The PDK used here is ASAP7 with modified .lib files: the timing, capacitance and power values were changed, while the .lef, .gds and wire RC files are unchanged. All results below are for the modified .lib, and differ from what the original PDK gives.

## src/rtl/dcache_fill_ctrl.sv

```systemverilog
// Data-cache line fill controller: bus read of the missing line, fill strobe, optional victim writeback.
// Latency: bus_req 1 cycle after miss accept; mem_wren 1 cycle after read bus_ack; stalls until bus_ack or timeout.
// Backpressure: miss_req is held by the cache until miss_ack; bus requests are held until bus_ack or ACK_TIMEOUT.
module dcache_fill_ctrl #(
    parameter int unsigned ACK_TIMEOUT = 255
) (
    input  logic        clk_i,
    input  logic        rst_ni,
    input  logic        miss_req_i,
    input  logic [14:0] miss_addr_i,
    output logic        miss_ack_o,
    output logic        mem_wren_o,
    output logic [14:0] mem_wraddr_o,
    output logic [63:0] mem_wrdata_o,
    input  logic        evict_i,
    input  logic [14:0] evict_addr_i,
    input  logic [63:0] evict_data_i,
    output logic        bus_req_o,
    output logic        bus_we_o,
    output logic [14:0] bus_addr_o,
    output logic [63:0] bus_wdata_o,
    input  logic [63:0] bus_rdata_i,
    input  logic        bus_ack_i,
    output logic        busy_o,
    output logic        bus_err_o
);

    typedef enum logic [2:0] {
        S_IDLE,
        S_RD,
        S_FILL,
        S_EVCHK,
        S_WB
    } state_e;

    localparam logic [14:0] LINE_MASK = 15'h7FF8;
    localparam logic [7:0]  TMO       = 8'(ACK_TIMEOUT);

    state_e      state_q, state_d;
    logic [14:0] addr_q, addr_d;
    logic [63:0] line_q, line_d;
    logic [63:0] wb_data_q, wb_data_d;
    logic [7:0]  cnt_q, cnt_d;
    logic        bus_req_q, bus_req_d;
    logic        bus_we_q, bus_we_d;
    logic [14:0] bus_addr_q, bus_addr_d;
    logic        bus_err_q, bus_err_d;
    logic        miss_ack;
    logic        mem_wren;
    logic        ack_ok;
    logic [7:0]  cnt_inc;

    // An ack only counts while a request is actually on the bus.
    assign ack_ok  = bus_ack_i & bus_req_q;
    assign cnt_inc = cnt_q + 8'd1;

    always_comb begin
        state_d    = state_q;
        addr_d     = addr_q;
        line_d     = line_q;
        wb_data_d  = wb_data_q;
        cnt_d      = cnt_q;
        bus_req_d  = bus_req_q;
        bus_we_d   = bus_we_q;
        bus_addr_d = bus_addr_q;
        bus_err_d  = 1'b0;
        miss_ack   = 1'b0;
        mem_wren   = 1'b0;

        case (state_q)
            S_IDLE: begin
                if (miss_req_i) begin
                    miss_ack   = 1'b1;
                    addr_d     = miss_addr_i & LINE_MASK;
                    bus_addr_d = miss_addr_i & LINE_MASK;
                    bus_req_d  = 1'b1;
                    bus_we_d   = 1'b0;
                    cnt_d      = 8'd0;
                    state_d    = S_RD;
                end
            end
            S_RD: begin
                if (ack_ok) begin
                    line_d    = bus_rdata_i;
                    bus_req_d = 1'b0;
                    state_d   = S_FILL;
                end else begin
                    cnt_d = cnt_inc;
                    if (cnt_inc == TMO) begin
                        bus_err_d = 1'b1;
                        bus_req_d = 1'b0;
                        state_d   = S_IDLE;
                    end
                end
            end
            S_FILL: begin
                mem_wren = 1'b1;
                state_d  = S_EVCHK;
            end
            S_EVCHK: begin
                // Victim info is only valid in the cycle right after the fill strobe.
                if (evict_i) begin
                    bus_addr_d = evict_addr_i & LINE_MASK;
                    wb_data_d  = evict_data_i;
                    bus_req_d  = 1'b1;
                    bus_we_d   = 1'b1;
                    cnt_d      = 8'd0;
                    state_d    = S_WB;
                end else begin
                    state_d = S_IDLE;
                end
            end
            S_WB: begin
                if (ack_ok) begin
                    bus_req_d = 1'b0;
                    bus_we_d  = 1'b0;
                    state_d   = S_IDLE;
                end else begin
                    cnt_d = cnt_inc;
                    if (cnt_inc == TMO) begin
                        bus_err_d = 1'b1;
                        bus_req_d = 1'b0;
                        bus_we_d  = 1'b0;
                        state_d   = S_IDLE;
                    end
                end
            end
            default: begin
                bus_req_d = 1'b0;
                bus_we_d  = 1'b0;
                state_d   = S_IDLE;
            end
        endcase
    end

    always_ff @(posedge clk_i or negedge rst_ni) begin
        if (!rst_ni) begin
            state_q    <= S_IDLE;
            addr_q     <= '0;
            line_q     <= '0;
            wb_data_q  <= '0;
            cnt_q      <= '0;
            bus_req_q  <= 1'b0;
            bus_we_q   <= 1'b0;
            bus_addr_q <= '0;
            bus_err_q  <= 1'b0;
        end else begin
            state_q    <= state_d;
            addr_q     <= addr_d;
            line_q     <= line_d;
            wb_data_q  <= wb_data_d;
            cnt_q      <= cnt_d;
            bus_req_q  <= bus_req_d;
            bus_we_q   <= bus_we_d;
            bus_addr_q <= bus_addr_d;
            bus_err_q  <= bus_err_d;
        end
    end

    assign miss_ack_o   = miss_ack;
    assign mem_wren_o   = mem_wren;
    assign mem_wraddr_o = addr_q;
    assign mem_wrdata_o = line_q;
    assign bus_req_o    = bus_req_q;
    assign bus_we_o     = bus_we_q;
    assign bus_addr_o   = bus_addr_q;
    assign bus_wdata_o  = wb_data_q;
    assign busy_o       = (state_q != S_IDLE);
    assign bus_err_o    = bus_err_q;

endmodule

```

## config.mk

```make
export PLATFORM = asap7
export DESIGN_NAME = dcache_fill_ctrl
export DESIGN_NICKNAME = d
export VERILOG_FILES = /design/src/rtl/dcache_fill_ctrl.sv
export SDC_FILE = /design/constraint.sdc
export NUM_CORES = 1
export LEC_CHECK = 0
export ABC_AREA = 1
export BC_NLDM_LIB_FILES = /design/modified/asap7sc7p5t_AO_RVT_FF_nldm_211120.lib /design/modified/asap7sc7p5t_INVBUF_RVT_FF_nldm_220122.lib /design/modified/asap7sc7p5t_OA_RVT_FF_nldm_211120.lib /design/modified/asap7sc7p5t_SIMPLE_RVT_FF_nldm_211120.lib /design/modified/asap7sc7p5t_SEQ_RVT_FF_nldm_220123.lib
export BUFFER_PORTS_ARGS = -buffer_cell BUFx2_ASAP7_75t_R
export CORE_MARGIN = 2.5
export CORE_UTILIZATION = 55
export CORNER = BC
export CTS_CLUSTER_SIZE = 12
export DETAILED_ROUTE_END_ITERATION = 6
export GPL_ROUTABILITY_DRIVEN = 0
export PLACE_DENSITY_LB_ADDON = 0.1
export SLEW_MARGIN = 40
export SYNTH_ARGS = -nofsm -noshare
export SYNTH_HDL_FRONTEND = slang
export SYNTH_SLANG_ARGS = --single-unit
```

## constraint.sdc

```tcl
# times in ps, capacitances in fF
create_clock -name clk_i -period 470 [get_ports clk_i]
set_clock_uncertainty 15 [all_clocks]
set_input_delay 141 -clock clk_i [delete_from_list [all_inputs] [get_ports clk_i]]
set_output_delay 141 -clock clk_i [all_outputs]
set_load 2 [all_outputs]
```

## asap7_excerpts/config.mk

```make
# Excerpt of asap7/config.mk
# The design's config.mk overrides what is set with ?=.
export DONT_USE_CELLS          = *x1p*_ASAP7* *xp*_ASAP7*
export DONT_USE_CELLS          += SDF* ICG*
export IO_PLACER_H             ?= M4
export IO_PLACER_V             ?= M5
export PLACE_DENSITY ?= 0.60
export MIN_ROUTING_LAYER       ?= M2
export MIN_CLK_ROUTING_LAYER   ?= M4
export MAX_ROUTING_LAYER       ?= M7
```

## asap7_excerpts/tech.lef

```lef
# Excerpt of asap7/lef/asap7_tech_1x_201209.lef
LAYER M2
  TYPE ROUTING ;
  DIRECTION HORIZONTAL ;
  WIDTH 0.018 ;
  PITCH 0.045 0.036 ;
END M2
LAYER M3
  TYPE ROUTING ;
  DIRECTION VERTICAL ;
  PITCH 0.036 ;
  WIDTH 0.018 ;
END M3
LAYER M4
  TYPE ROUTING ;
  DIRECTION HORIZONTAL ;
  PITCH 0.048 ;
  WIDTH 0.024 ;
END M4
LAYER M5
  TYPE ROUTING ;
  DIRECTION VERTICAL ;
  PITCH 0.048 ;
  WIDTH 0.024 ;
END M5
LAYER M6
  TYPE ROUTING ;
  DIRECTION HORIZONTAL ;
  PITCH 0.064 ;
  WIDTH 0.032 ;
END M6
LAYER M7
  TYPE ROUTING ;
  DIRECTION VERTICAL ;
  PITCH 0.064 ;
  WIDTH 0.032 ;
  TYPE ROUTING ;
  DIRECTION VERTICAL ;
END M7
# Excerpt of asap7/lef/asap7sc7p5t_28_R_1x_220121a.lef
SITE asap7sc7p5t
  CLASS CORE ;
  SIZE 0.054 BY 0.270 ;
END asap7sc7p5t
```

## asap7_excerpts/setRC.tcl

```tcl
# Excerpt of asap7/setRC.tcl
# Resistance in kohm and capacitance in fF, per um of wire. Final timing uses extracted values instead.
set_layer_rc -layer M2 -resistance 4.62311E-02 -capacitance 1.84542E-01
set_layer_rc -layer M3 -resistance 3.63251E-02 -capacitance 1.53955E-01
set_layer_rc -layer M4 -resistance 2.03083E-02 -capacitance 1.89434E-01
set_layer_rc -layer M5 -resistance 1.93005E-02 -capacitance 1.71593E-01
set_layer_rc -layer M6 -resistance 1.18619E-02 -capacitance 1.76146E-01
set_layer_rc -layer M7 -resistance 1.25311E-02 -capacitance 1.47030E-01
set_wire_rc -signal -resistance 3.23151E-02 -capacitance 1.73323E-01
set_wire_rc -clock -resistance 5.13971E-02 -capacitance 1.44549E-01
```

## asap7_excerpts/modified/cells.lib

```liberty
/* Modified .lib (not the original ASAP7 values) */
/* An excerpt, not the whole library; the values are the modified ones that the flow read. Cells:
   for some kinds of gate, the type with the most instances after synthesis of the first run. It
   also covers part of the worst setup path after layout of the first run. Delay tables are given
   for some arcs of that path, cut to the rows and columns near its slews and loads. The other
   tables are samples, cut to their first index points. All files have the units and conditions of
   the first. Everything else is left out. */
/* /design/modified/asap7sc7p5t_AO_RVT_FF_nldm_211120.lib (modified) */
library (asap7sc7p5t_AO_RVT_FF_nldm_211120) {
  delay_model : table_lookup;
  capacitive_load_unit (1,ff);
  leakage_power_unit : "1pW";
  time_unit : "1ps";
  voltage_unit : "1V";
  nom_voltage : 0.77;
  lu_table_template (delay_template_7x7_x1) {
    variable_1 : input_net_transition;
    variable_2 : total_output_net_capacitance;
  }
  power_lut_template (power_template_7x7_x1) {
    variable_1 : input_transition_time;
    variable_2 : total_output_net_capacitance;
  }
  cell (AO21x1_ASAP7_75t_R) {
    area : 0.08748;
    leakage_power () {
      value : 60.6912;
    }
    pin (Y) {
      direction : output;
      function : "(A1 * A2) + (B)";
      timing () {
        related_pin : "A1";
        timing_sense : positive_unate;
        timing_type : combinational;
        cell_rise (delay_template_7x7_x1) {
          index_1 ("5, 10");
          index_2 ("0.72, 1.44");
          values ( \
            "15.8741, 18.8025", \
            "17.0044, 19.9376" \
          );
        }
      }
      internal_power () {
        related_pin : "B";
        when : "(!A1 * !A2)";
        rise_power (power_template_7x7_x1) {
          index_1 ("5, 10");
          index_2 ("0.72, 1.44");
          values ( \
            "0.0859485, 0.0899919", \
            "0.0818216, 0.0851488" \
          );
        }
      }
    }
    pin (A1) {
      direction : input;
      capacitance : 0.477406;
    }
    pin (A2) {
      direction : input;
      capacitance : 0.488313;
    }
    pin (B) {
      direction : input;
      capacitance : 0.488537;
    }
  }
}
/* /design/modified/asap7sc7p5t_INVBUF_RVT_FF_nldm_220122.lib (modified) */
library (asap7sc7p5t_INVBUF_RVT_FF_nldm_211120) {
  lu_table_template (delay_template_7x7_x1) {
    variable_1 : input_net_transition;
    variable_2 : total_output_net_capacitance;
  }
  cell (BUFx2_ASAP7_75t_R) {
    area : 0.0729;
    leakage_power () {
      value : 43.4893;
    }
    pin (Y) {
      direction : output;
      function : "A";
      timing () {
        related_pin : "A";
        timing_sense : positive_unate;
        timing_type : combinational;
        cell_fall (delay_template_7x7_x1) {
          index_1 ("20, 40");
          index_2 ("2.88, 5.76, 11.52");
          values ( \
            "21.806, 25.8601, 33.2406", \
            "27.0317, 31.2241, 38.7016" \
          );
        }
      }
    }
    pin (A) {
      direction : input;
      capacitance : 0.507797;
    }
  }
  cell (INVx1_ASAP7_75t_R) {
    area : 0.04374;
    leakage_power () {
      value : 20.5482;
    }
    pin (Y) {
      direction : output;
      function : "!A";
    }
    pin (A) {
      direction : input;
      capacitance : 0.567484;
    }
  }
  cell (INVx2_ASAP7_75t_R) {
    area : 0.05832;
    pin (Y) {
      direction : output;
      function : "!A";
      timing () {
        related_pin : "A";
        timing_sense : negative_unate;
        timing_type : combinational;
        cell_fall (delay_template_7x7_x1) {
          index_1 ("20, 40, 80");
          index_2 ("1.44, 2.88");
          values ( \
            "7.51979, 10.5348", \
            "9.4371, 13.5117", \
            "11.66, 17.0656" \
          );
        }
      }
    }
    pin (A) {
      direction : input;
      capacitance : 1.09597;
    }
  }
}
/* /design/modified/asap7sc7p5t_OA_RVT_FF_nldm_211120.lib (modified) */
library (asap7sc7p5t_OA_RVT_FF_nldm_211120) {
  lu_table_template (delay_template_7x7_x1) {
    variable_1 : input_net_transition;
    variable_2 : total_output_net_capacitance;
  }
  cell (OAI21x1_ASAP7_75t_R) {
    area : 0.11664;
    leakage_power () {
      value : 63.1865;
    }
    pin (Y) {
      direction : output;
      function : "(!A1 * !A2) + (!B)";
      timing () {
        related_pin : "A1";
        timing_sense : negative_unate;
        timing_type : combinational;
        cell_rise (delay_template_7x7_x1) {
          index_1 ("5, 10");
          index_2 ("0.72, 1.44");
          values ( \
            "8.46275, 10.5894", \
            "10.1338, 12.2271" \
          );
        }
      }
    }
    pin (A1) {
      direction : input;
      capacitance : 1.22682;
    }
    pin (A2) {
      direction : input;
      capacitance : 1.06813;
    }
    pin (B) {
      direction : input;
      capacitance : 1.3651;
    }
  }
}
/* /design/modified/asap7sc7p5t_SIMPLE_RVT_FF_nldm_211120.lib (modified) */
library (asap7sc7p5t_SIMPLE_RVT_FF_nldm_250407) {
  lu_table_template (delay_template_7x7) {
    variable_1 : input_net_transition;
    variable_2 : total_output_net_capacitance;
  }
  power_lut_template (power_template_7x7) {
    variable_1 : input_transition_time;
    variable_2 : total_output_net_capacitance;
  }
  cell (AND2x2_ASAP7_75t_R) {
    area : 0.08748;
    cell_leakage_power : 42.0392;
    leakage_power () {
      value : 42.0392;
    }
    pin (Y) {
      direction : output;
      function : "(A * B)";
      timing () {
        related_pin : "A";
        timing_sense : positive_unate;
        timing_type : combinational;
        cell_rise (delay_template_7x7) {
          index_1 ("5, 10, 20");
          index_2 ("1.44, 2.88");
          values ( \
            "23.8955, 27.9871", \
            "25.4904, 29.5781", \
            "28.3369, 32.4463" \
          );
        }
      }
    }
    pin (A) {
      direction : input;
      capacitance : 0.492008;
    }
    pin (B) {
      direction : input;
      capacitance : 0.502;
    }
  }
  cell (NAND2x1_ASAP7_75t_R) {
    area : 0.08748;
    cell_leakage_power : 37.2416;
    leakage_power () {
      value : 37.2416;
    }
    pin (Y) {
      direction : output;
      function : "(!A) + (!B)";
      timing () {
        related_pin : "B";
        timing_sense : negative_unate;
        timing_type : combinational;
        cell_rise (delay_template_7x7) {
          index_1 ("20, 40, 80, 160");
          index_2 ("1.44, 2.88");
          values ( \
            "19.0032, 25.5519", \
            "25.1452, 33.7424", \
            "34.1424, 45.4126", \
            "47.4392, 62.4483" \
          );
        }
      }
    }
    pin (A) {
      direction : input;
      capacitance : 0.873974;
    }
    pin (B) {
      direction : input;
      capacitance : 0.875246;
    }
  }
  cell (NAND2x2_ASAP7_75t_R) {
    area : 0.1458;
    pin (Y) {
      direction : output;
      function : "(!A) + (!B)";
      timing () {
        related_pin : "B";
        timing_sense : negative_unate;
        timing_type : combinational;
        cell_rise (delay_template_7x7) {
          index_1 ("10, 20");
          index_2 ("1.44, 2.88, 5.76");
          values ( \
            "11.726, 14.862, 20.7962", \
            "15.052, 19.1879, 25.7786" \
          );
        }
      }
    }
    pin (A) {
      direction : input;
      capacitance : 1.70026;
    }
    pin (B) {
      direction : input;
      capacitance : 1.79963;
    }
  }
  cell (NOR2x1_ASAP7_75t_R) {
    area : 0.08748;
    cell_leakage_power : 22.9365;
    leakage_power () {
      value : 22.9365;
    }
    pin (Y) {
      direction : output;
      function : "(!A * !B)";
      timing () {
        related_pin : "B";
        timing_sense : negative_unate;
        timing_type : combinational;
        cell_fall (delay_template_7x7) {
          index_1 ("20, 40");
          index_2 ("0.72, 1.44");
          values ( \
            "13.3916, 17.3683", \
            "16.8966, 22.0657" \
          );
        }
      }
      internal_power () {
        related_pin : "B";
        rise_power (power_template_7x7) {
          index_1 ("5, 10");
          index_2 ("0.72, 1.44, 2.88");
          values ( \
            "0.65271, 0.667794, 0.679926", \
            "0.635939, 0.648449, 0.664934" \
          );
        }
      }
    }
    pin (A) {
      direction : input;
      capacitance : 0.893341;
    }
    pin (B) {
      direction : input;
      capacitance : 0.905436;
    }
  }
  cell (OR2x2_ASAP7_75t_R) {
    area : 0.08748;
    cell_leakage_power : 95.0511;
    leakage_power () {
      value : 95.0511;
    }
    pin (Y) {
      direction : output;
      function : "(A) + (B)";
      timing () {
        related_pin : "A";
        timing_sense : positive_unate;
        timing_type : combinational;
        cell_rise (delay_template_7x7) {
          index_1 ("5, 10");
          index_2 ("1.44, 2.88, 5.76");
          values ( \
            "15.9977, 18.6357, 23.286", \
            "17.7457, 20.3768, 25.0358" \
          );
        }
      }
    }
    pin (A) {
      direction : input;
      capacitance : 0.562637;
    }
    pin (B) {
      direction : input;
      capacitance : 0.560601;
    }
  }
  cell (TIEHIx1_ASAP7_75t_R) {
    area : 0.04374;
    cell_leakage_power : 0.536205;
    leakage_power () {
      value : 0.536205;
    }
    pin (H) {
      direction : output;
      function : "1";
    }
  }
  cell (XNOR2x2_ASAP7_75t_R) {
    area : 0.16038;
    cell_leakage_power : 83.3571;
    leakage_power () {
      value : 83.3571;
    }
    pin (Y) {
      direction : output;
      function : "(A * B) + (!A * !B)";
      timing () {
        related_pin : "A";
        timing_sense : non_unate;
        timing_type : combinational;
        cell_rise (delay_template_7x7) {
          index_1 ("5, 10, 20");
          index_2 ("1.44, 2.88");
          values ( \
            "23.6382, 26.2231", \
            "24.9554, 27.5464", \
            "27.2607, 29.8484" \
          );
        }
      }
    }
    pin (A) {
      direction : input;
      capacitance : 0.844147;
    }
    pin (B) {
      direction : input;
      capacitance : 0.791185;
    }
  }
}
/* /design/modified/asap7sc7p5t_SEQ_RVT_FF_nldm_220123.lib (modified) */
library (asap7sc7p5t_SEQ_RVT_FF_nldm_220123) {
  lu_table_template (delay_template_7x7) {
    variable_1 : input_net_transition;
    variable_2 : total_output_net_capacitance;
  }
  power_lut_template (passive_power_template_7x1) {
    variable_1 : input_transition_time;
  }
  cell (DFFASRHQNx1_ASAP7_75t_R) {
    area : 0.37908;
    leakage_power () {
      value : 104.869;
    }
    pin (QN) {
      direction : output;
      function : "IQN";
      timing () {
        related_pin : "CLK";
        timing_sense : non_unate;
        timing_type : rising_edge;
        cell_fall (delay_template_7x7) {
          index_1 ("5, 10, 20, 40");
          index_2 ("2.88, 5.76");
          values ( \
            "77.1484, 93.0433", \
            "79.6859, 95.5761", \
            "84.3135, 100.204", \
            "91.1406, 107.044" \
          );
        }
      }
    }
    pin (CLK) {
      direction : input;
      capacitance : 0.407553;
      internal_power () {
        when : "(!D * !RESETN * !SETN * !QN)";
        rise_power (passive_power_template_7x1) {
          index_1 ("5, 10, 20");
          values ( \
            "0.357915, 0.352736, 0.34772" \
          );
        }
      }
    }
    pin (D) {
      direction : input;
      capacitance : 0.504977;
    }
    pin (RESETN) {
      direction : input;
      capacitance : 0.650356;
    }
    pin (SETN) {
      direction : input;
      capacitance : 0.943213;
    }
    ff (IQN,IQNN) {
      clear : "!SETN";
      clocked_on : "CLK";
      next_state : "!D";
      preset : "!RESETN";
    }
  }
}
```

Results with the modified .lib:
Use of the excerpt's cells after synthesis of the first run:

Instances and area
* INVx1: count 179, area of all instances 7.829 um^2
* NOR2x1: count 173, area of all instances 15.134 um^2
* AO21x1: count 170, area of all instances 14.872 um^2
* DFFASRHQNx1: count 166, area of all instances 62.927 um^2
* BUFx2: count 28, area of all instances 2.041 um^2
* OAI21x1: count 10, area of all instances 1.166 um^2
* NAND2x1: count 10, area of all instances 0.875 um^2
* INVx2: count 4, area of all instances 0.233 um^2
* OR2x2: count 3, area of all instances 0.262 um^2
* XNOR2x2: count 2, area of all instances 0.321 um^2
* NAND2x2: count 2, area of all instances 0.292 um^2
* AND2x2: count 2, area of all instances 0.175 um^2
* TIEHIx1: count 1, area of all instances 0.044 um^2
* other types (14): count 39, area of all instances 4.418 um^2
* all cells: count 789, area of all instances 110.589 um^2

Worst setup path after layout of the first run, arc by arc:

Extracted parasitics: loads include the wires, and delays are computed at the effective capacitance, not at the whole load.

* path type: register -> output
* launch clock arrival: 63.0 ps

Arcs
* DFFASRHQNx1: arc CLK to QN, edge in and out rise to fall, wire delay to the input 0.0 ps, slew at the input 12.6 ps, output load 3.90 fF, arc delay 86.2 ps, output arrival 149.2 ps
* NAND2x1: arc B to Y, edge in and out fall to rise, wire delay to the input 0.6 ps, slew at the input 54.7 ps, output load 2.19 fF, arc delay 33.3 ps, output arrival 183.1 ps
* INVx2: arc A to Y, edge in and out rise to fall, wire delay to the input 0.1 ps, slew at the input 39.1 ps, output load 2.47 fF, arc delay 12.1 ps, output arrival 195.4 ps
* NAND2x2: arc B to Y, edge in and out fall to rise, wire delay to the input 0.2 ps, slew at the input 15.7 ps, output load 2.83 fF, arc delay 17.1 ps, output arrival 212.7 ps
* NOR2x1: arc B to Y, edge in and out rise to fall, wire delay to the input 0.3 ps, slew at the input 37.5 ps, output load 1.31 fF, arc delay 20.5 ps, output arrival 233.6 ps
* BUFx2: arc A to Y, edge in and out fall to fall, wire delay to the input 0.1 ps, slew at the input 23.3 ps, output load 2.99 fF, arc delay 22.6 ps, output arrival 256.2 ps

* arrival time: 256.9 ps
* required time: 314.0 ps
* path slack: 57.1 ps

Results with the modified .lib:
==> results of run 1 <==
==> how the worst max path moves through the flow <==
stage | cells past startpoint | start | slack [ps] | to
floorplan | 5 | state_q[1]$_DFFE_PN0P_ | 99 | miss_ack_o
global placement | 7 | state_q[2]$_DFFE_PN0P_ | 95 | cnt_q[4]$_DFFE_PN0P_
detailed placement | 7 | state_q[2]$_DFFE_PN0P_ | 89 | cnt_q[5]$_DFFE_PN0P_
CTS | 5 | state_q[1]$_DFFE_PN0P_ | 55 | miss_ack_o
global route | 5 | state_q[1]$_DFFE_PN0P_ | 43 | miss_ack_o
finish | 5 | state_q[1]$_DFFE_PN0P_ | 57 | miss_ack_o
==> flip-flops by register name, summed over array words and instances (netlist names) <==
name          flops
bus_wdata_o      64
bus_addr_o       12
mem_wrdata_o     64
mem_wraddr_o     12
state_q           3
cnt_q             8
bus_err_o         1
bus_req_o         1
bus_we_o          1
==> cell usage after synthesis, drive strengths merged <==
master | n | area share, %
DFFASRHQN | 166 | 57
AOI21 | 5 | 0.53
OA21 | 1 | 0.092
OAI21 | 10 | 1.1
XOR2 | 2 | 0.29
OR2 | 3 | 0.24
AND3 | 2 | 0.16
OAI22 | 3 | 0.40
AO21 | 170 | 13
OR4 | 2 | 0.18
NOR2 | 175 | 14
TIELO | 1 | 0.040
OR3 | 3 | 0.24
TIEHI | 1 | 0.040
AND2 | 3 | 0.29
INV | 183 | 7.3
NAND2 | 12 | 1.1
XNOR2 | 2 | 0.29
BUF | 44 | 3.4
NAND3 | 1 | 0.15
==> power by group <==
group	switching, mW	internal (mW)
Clock	0.185	0.359
Sequential	0.162	0.967
Combinational	0.652	0.626
==> critical path, stage by stage (launching register included) <==
cell         delay [ps]
DFFASRHQNx1          86
NAND2x1              33
INVx2                12
NAND2x2              17
NOR2x1               21
BUFx2                23
==> cells in the final DEF, fill, tap and decap left out, types with 2 or more instances in the layout <==
cell / instances
BUFx2: 314
INVx1: 179
NOR2x1: 172
AO21x1: 170
DFFASRHQNx1: 166
TIEHIx1: 166
BUFx10: 16
NAND2x1: 10
OAI21x1: 10
TIELOx1: 6
BUFx3: 6
AOI21x1: 5
INVx4: 5
INVx2: 4
OR2x2: 3
OR3x1: 3
NOR2x2: 3
OAI22x1: 3
BUFx24: 3
BUFx6f: 3
NAND2x2: 2
AND3x1: 2
XNOR2x2: 2
OR4x1: 2
AND2x4: 2
XOR2x2: 2
BUFx8: 2
INVx6: 2
==> through the flow <==
stage	cells	instance area, µm²	power [mW]
after global placement	1339	141	2.41
final	1371	147	2.95
after floorplan	959	118	2.01
after CTS	1371	147	2.97
after global routing	1371	147	3.06
after detailed placement	1339	141	2.43
==> routing by layer <==
metal  GRT usage [%]  routed length, µm
M4              5.84                430
M2              17.0                851
M7                 0                  0
M6                 0                  0
M3              15.7               1160
M5              7.55                415
==> kinds of logic after synthesis <==
logic type,count (synthesis),synth area share [%]
compound gates,189,15.5
xor+xnor,4,0.580
buf+inv,227,10.7
flops,166,56.9
other cells,2,0.0791
simple gates,201,16.3
==> layout make-up <==
| type | count | area [µm²] |
|---|---|---|
| Clock inverter | 8 | 0.773 |
| Multi-Input combinational cell | 394 | 35.9 |
| Tap cell | 102 | 2.97 |
| Timing Repair Buffer | 322 | 23.8 |
| Fill cell | 1023 | 46.8 |
| Tie cell | 172 | 7.52 |
| Clock buffer | 24 | 5.34 |
| Inverter | 183 | 8.06 |
| Sequential cell | 166 | 62.9 |
==> metrics.txt, run 1 <==
hold path startpoint=bus_we_o$_DFFE_PN0P_; Max IR drop VDD=5070 µV; cts bufs inserted=17; unrepaired setup endpoints after global routing=no; clk sink count=166; largest net degree at the start of global routing=approximately 110; fin nets=1419; final setup vio count=0; Port Buffer Count=~310; share of cells above drive strength 1=29.5%; CP Launch Type=register; status=finished clean; FF-to-FF setup slack=roughly 79 ps; Final WS setup=approximately 57 ps; worst slew pin tran=208 ps; fin crit period=413 ps; fin util=between 70% and 80%; Hold Vio Cnt, Final=0; WHS Endpoint=bus_we_o$_DFFE_PN0P_; hold depth=1; Worst slew margin=around a third; Die W=19.2 µm; R2R Path End=bus_wdata_o[42]$_DFFE_PN0P_; LEAKAGE=~36 nW; detailed-route DRC error count=0; DRT iter0 DRCs=296; routed via count=approximately 8.0k; antenna cells=0; Pre-Repair DR Iteration Count=3; GRT Total Usage=9.16%; CTS tree=built; Final Routed Wirelength=2860 µm; reg-to-reg startpoint=state_q[2]$_DFFE_PN0P_; crit path kind=reg2out; Initial Util=between 50% and 60%; mapped cell area=111 µm²; count of cell types in the netlist=27; fin crit share=87.8%; CTS HTree Levels=4; Max Cap Violations=0; post-detailed-route wirelength per cell=2.09 µm; crit path DAT=257 ps; IO Pins=327; fmax=2420 MHz; Syn-to-layout area delta=33.2%; Max clock buf depth=2; global-route wire length before repair=4190 µm; Post-DP HPWL=2330 µm; Congestion Overflow GR=0; Clk pin slew, worst setup/hold paths=13 ps; Via density=roughly 5.8; power per cell area=20000 nW/µm²; DP Worst Slack=89.5 ps; Routed Antenna Nets=0; post-synthesis sequential area ratio=56.9%; Worst Path Required=314 ps; CORE AREA=approximately 190 µm²; #FFs+latches synth=166; post-CTS setup buffer count=0; cell count of the worst reg-to-reg path=6; Skew-Pair Late Insertion Delay=approximately 63 ps; CTS resizes=0; hold_ws=44.7 ps; CP Capture Type=primary output; row count=51; Die H=roughly 19 µm; syn_area_per_cell=0.140 µm²; setup TNS=0 ps; vias in the first global route=about 7.5k; HP Class=reg2reg; die area=368 µm²; CP max FO=4; Post-Synthesis Cells=around 790; Hold Buf Count CTS=0; Syn. warnings=1; root buf cell=BUFx4; Max Slew Vio Count=0
Power figures use the tool's default switching activity.
==> inputs of run 2 (changes only) <==
--- a/config.mk
+++ b/config.mk
@@ -7,9 +7,9 @@
 export LEC_CHECK = 0
 export ABC_AREA = 1
 export BC_NLDM_LIB_FILES = /design/modified/asap7sc7p5t_AO_RVT_FF_nldm_211120.lib /design/modified/asap7sc7p5t_INVBUF_RVT_FF_nldm_220122.lib /design/modified/asap7sc7p5t_OA_RVT_FF_nldm_211120.lib /design/modified/asap7sc7p5t_SIMPLE_RVT_FF_nldm_211120.lib /design/modified/asap7sc7p5t_SEQ_RVT_FF_nldm_220123.lib
-export BUFFER_PORTS_ARGS = -buffer_cell BUFx2_ASAP7_75t_R
+export BUFFER_PORTS_ARGS = -buffer_cell BUFx4_ASAP7_75t_R
 export CORE_MARGIN = 2.5
-export CORE_UTILIZATION = 55
+export CORE_UTILIZATION = 51
 export CORNER = BC
 export CTS_CLUSTER_SIZE = 12
 export DETAILED_ROUTE_END_ITERATION = 6
==> constraint.sdc (replaced) <==
# times in ps, capacitances in fF
create_clock -name clk_i -period 410 [get_ports clk_i]
set_clock_uncertainty 15 [all_clocks]
set_input_delay 123 -clock clk_i [delete_from_list [all_inputs] [get_ports clk_i]]
set_output_delay 123 -clock clk_i [all_outputs]
set_load 2 [all_outputs]
Results with the modified .lib:
==> run 2 against run 1 <==
Combinational power rose by 33%. Sequential share of layout area fell by 2.6 points. Global-route usage fell by 0.32 points. Cell count rose by 0.73%. Routed wire length rose by 1.2%. First-iteration DRC count fell by 9.5%. Clock power rose by 4.8%. Die area rose by 5.8%. Count of clock-buffer cells in the layout fell by 2. Worst hold slack got worse by 8.2 ps. Setup slack got worse by 37 ps. Total power rose by 21%.
==> metrics.txt, run 2 (synthesis gave the netlist of run 1 again) <==
Max Slew Vio Count=0; sequential cell area=62.9 µm²; LEAKAGE=40.8 nW; final setup vio count=0; CORE AREA=between 200 and 250 µm²; routed via count=7996; status=finished clean; Worst Path Required=272 ps; Pre-Repair DR Iteration Count=4; Hold Vio Cnt, Final=0; CP Launch Type=register; routed wl M4=462 µm; CTS tree=built; die area=389 µm²; critical path buffer and inverter count=2; fin util=~75%; wire length on M2=850 µm; Max clock buf depth=2; largest net degree at the start of global routing=between 70 and 80; Multi-input gate area=35.9 µm²; fmax=2560 MHz; Max Cap Violations=0; Skew-Pair Late Insertion Delay=64 ps; Post-DP HPWL=2370 µm; detailed-route DRC error count=0; Port Buffer Count=314; worst slew pin tran=158 ps; WL M3=1140 µm; Die W=19.7 µm; Final Routed Wirelength=2890 µm; clk sink count=166; Pwr Total=3.56 mW; Max IR drop VDD=6120 µV; IO Pins=between 300 and 400; fin nets=1425; antenna cells=0; Clk pin slew, worst setup/hold paths=13 ps; GRT Total Usage=8.84%; most common cell after layout, fill and taps aside=BUFx4; CP max FO=3; Via density=slightly below 6; Initial Util=between 50% and 60%; DP Cell Count=1347; global-route wire length before repair=4270 µm; crit path kind=reg2out; CTS HTree Levels=4; share of cells above drive strength 1=29.8%; Slowest-stage cell, CP=DFFASRHQNx1; # fillers=1081; Top delay family on crit path=flip-flops; setup TNS=0 ps; cts bufs inserted=17; root buf cell=BUFx4; most frequent cells in the layout=BUFx4, INVx1, NOR2x1, AO21x1; Routed Antenna Nets=0; post-detailed-route wirelength per cell=2.09 µm; HP Class=in2async; row count=53; Worst slew margin=50.6%; CP Capture Type=primary output; Largest stage delay, worst path=77 ps; Congestion Overflow GR=0; fin crit share=95.1%; CP Cell Sequence=NAND2x1, INVx2, NAND2x2, NOR2x1, BUFx4; unrepaired setup endpoints after global routing=no; Die H=around 20 µm; DRT iter0 DRCs=268; fin crit period=390 ps; power per cell area=about 23000 nW/µm²; vias in the first global route=7537; Syn-to-layout area delta=41.7%; crit path DAT=252 ps; Cell Count, Final, Fillers Out=1381
## run 2: changes by cell type in the layout (fill, tap and decap cells not counted), sizes merged
cell	change
INV	+1
CKINVDC	+1
BUF	+4
## run 2: report_power, final
group	switching, mW	leakage [nW]	internal (mW)
Sequential	0.185	10.5	1.11
Combinational	0.749	27.7	0.951
Clock	0.211	2.65	0.359
Total	1.15	40.8	2.42
## run 2: layout make-up
cell class | instances | area share, %
clock buffer | 22 | 2.95
clock inverter | 10 | 0.707
inverter | 183 | 5.14
multi-input combinational | 394 | 22.9
sequential | 166 | 40.1
tap | 106 | 1.97
tie | 172 | 4.80
timing repair buffer | 328 | 21.4
## run 2: metal layers
layer  share of wire (%)  global-route usage (%)  up-vias
M1                     -                       -     3125
M2                    29                    16.2     4018
M3                    39                    14.6      609
M4                    16                    6.20      242
M5                    15                    7.61        2
M6                     0                       0        0
M7                     0                       0        -
## run 2: path summary, 6_finish.rpt
kind                                         from                          end  slack (ps)  depth (start not counted)
setup / recovery           state_q[0]$_DFFE_PN0P_                   miss_ack_o          20                          5
hold / removal                             rst_ni  mem_wraddr_o[7]$_DFFE_PN0P_          37                          1
setup reg to reg           state_q[2]$_DFFE_PN0P_         cnt_q[4]$_DFFE_PN0P_          69                          7
hold reg to reg              cnt_q[7]$_DFFE_PN0P_         cnt_q[7]$_DFFE_PN0P_          47                          1
max in group asynchronous                  rst_ni  bus_wdata_o[47]$_DFFE_PN0P_         224                          2
min in group clk_i           cnt_q[7]$_DFFE_PN0P_         cnt_q[7]$_DFFE_PN0P_          47                          1
## run 2: what timing repair did
| action | CTS | global route |
|---|---|---|
| resized for setup | 0 | 0 |
| endpoints found under the hold margin | 0 | 0 |
| setup endpoints to repair | 0 | 1 |
| hold buffers | 0 | 0 |
| setup buffers | 0 | 2 |
## run 2: metrics by stage
stage / setup slack [ps] / area (µm²) / hold slack (ps)
floorplan: 57.3 / 118 / 42.0
global placement: 65.8 / 151 / 44.0
detailed placement: 62.5 / 151 / 46.8
CTS: 9.03 / 157 / 46.4
global route: 6.95 / 157 / 36.8
finish: 20.0 / 157 / 36.5
## run 2: worst register-to-register path, stage by stage, from the launching register on
cell	delay, ps
DFFASRHQNx1	92
NAND2x1	34
OR2x2	29
AND2x4	32
NOR2x2	13
INVx2	37
NAND2x2	44
OAI21x1	18
==> inputs of run 3 (changes only) <==
==> constraint.sdc (replaced) <==
# times in ps, capacitances in fF
create_clock -name clk_i -period 410 [get_ports clk_i]
set_clock_uncertainty 15 [all_clocks]
set_input_delay 41 -clock clk_i [delete_from_list [all_inputs] [get_ports clk_i]]
set_output_delay 41 -clock clk_i [all_outputs]
set_load 2 [all_outputs]
Results with the modified .lib:
==> run 3 against run 2 <==
Combinational power grew 9%. Core utilization grew 12 points. Die area is the same. Count of clock-buffer cells in the layout grew 2. Cell count grew 24%. Sequential power is essentially flat. Sequential share of layout area shrank 5.5 points. Routed wire length grew 29%. Sequential cell count is the same. Largest power group unchanged. Critical path depth grew 1. Worst hold slack lost 36 ps.
==> metrics.txt, run 3 (synthesis gave the netlist of run 1 again) <==
Worst slew margin=between 40% and 50%; Hold Buf Count CTS=276; Worst Path Required=354 ps; fin crit period=358 ps; DRT iter0 DRCs=454; post-CTS setup buffer count=0; Final WS setup=52.1 ps; Hold Vio Cnt, Final=0; Max Slew Vio Count=0; die area=389 µm²; detailed-route DRC error count=0; vias in the first global route=9464; HP Class=in2reg; worst slew pin tran=171 ps; crit path kind=reg2out; CTS HTree Levels=4; DP Worst Slack=70.5 ps; clk sink count=166; most frequent cells in the layout=BUFx2, BUFx4, INVx1, NOR2x1, AO21x1; Max Cap Violations=0; status=finished clean; fin crit share=87.3%; Cell Count, Final, Fillers Out=1711; post-route cell area=182 µm²; GRT Total Usage=10.5%; crit path DAT=between 300 and 400 ps; largest net degree at the start of global routing=73; Max IR drop VDD=6970 µV; setup TNS=0 ps; FF-to-FF setup slack=63 ps; IO Pins=327; Post-DP HPWL=2370 µm; Skew-Pair Late Insertion Delay=65 ps; CP Launch Type=register; LEAKAGE=~48 nW; fin nets=1755; CTS resizes=0; Area after DPL=151 µm²; CP max FO=25; CP Capture Type=primary output; post-detailed-route wirelength per cell=2.18 µm; share of cells above drive strength 1=44.2%; Via density=5.95; routed via count=10.2k; fin util=86.8%; Final Routed Wirelength=3730 µm; Pre-Repair DR Iteration Count=5; Max clock buf depth=2; Die W=19.7 µm; DP Cell Count=1345; Syn-to-layout area delta=64.4%; root buf cell=BUFx4; antenna cells=0; global-route wire length before repair=5160 µm; Die H=19.7 µm; Port Buffer Count=314; final setup vio count=0; most common cell after layout, fill and taps aside=BUFx2; CTS tree=built; unrepaired setup endpoints after global routing=no; Clk pin slew, worst setup/hold paths=14 ps; Routed Antenna Nets=0; Initial Util=52.8%; row count=53; power per cell area=21100 nW/µm²; Congestion Overflow GR=0; cts bufs inserted=17; fmax=2790 MHz; CORE AREA=approximately 210 µm²
-- run 3: cell count changes in the layout (fill, tap and decap cells not counted), sizes merged --
| cell | before | now |
|---|---|---|
| CKINVDC | 1 | 2 |
| BUF | 350 | 682 |
| INV | 192 | 189 |
-- run 3: metrics by stage --
step / total power [mW] / hold slack, ps
6_report: 3.83 / 0.989
5_1_grt: 3.94 / -0.302
4_1_cts: 3.77 / -23.2
3_5_place_dp: 3.01 / 44.1
3_3_place_gp: 2.99 / 44.3
2_1_floorplan: 2.31 / -1.89
-- run 3: cell type report --
type	count	area, µm²
flip-flops and latches	166	62.9
repair buffers	658	57.4
multi-input cells	394	35.9
fillers	733	27.7
inverters	183	8.06
tie cells	172	7.52
clock buffers	24	5.60
well taps	106	3.09
clock inverters	8	1.27
-- run 3: final timing paths --
| path | start | end | depth (start not counted) |
|---|---|---|---|
| max in group asynchronous | rst_ni | bus_addr_o[13]$_DFFE_PN0P_ | 6 |
| min reg2reg | bus_we_o$_DFFE_PN0P_ | bus_we_o$_DFFE_PN0P_ | 1 |
| max | state_q[1]$_DFFE_PN0P_ | miss_ack_o | 6 |
| max reg2reg | state_q[1]$_DFFE_PN0P_ | cnt_q[6]$_DFFE_PN0P_ | 8 |
| min in group asynchronous | rst_ni | mem_wrdata_o[2]$_DFFE_PN0P_ | 5 |
| min | bus_ack_i | state_q[1]$_DFFE_PN0P_ | 4 |
-- run 3: report_power, final --
group          switching (mW)  total, mW  internal, mW
sequential              0.200       1.31          1.11
clock                   0.225      0.663         0.438
combinational           0.819       1.85          1.04
total                    1.24       3.83          2.58
-- run 3: metal layers --
metal | wire length, µm | vias up | track usage [%]
M4 | 528 | 216 | 5.95
M1 | - | 3785 | -
M5 | 319 | 2 | 5.79
M7 | 0 | - | 0
M3 | 1850 | 832 | 21.3
M2 | 1030 | 5352 | 18.9
M6 | 0 | 0 | 0
-- run 3: worst max-delay path, cell delays in order (launching register included) --
cell and delay [ps]:
DFFASRHQNx1 87, NAND2x1 34, INVx2 13, NAND2x2 17, NOR2x1 16, BUFx3 31
BUFx4 33
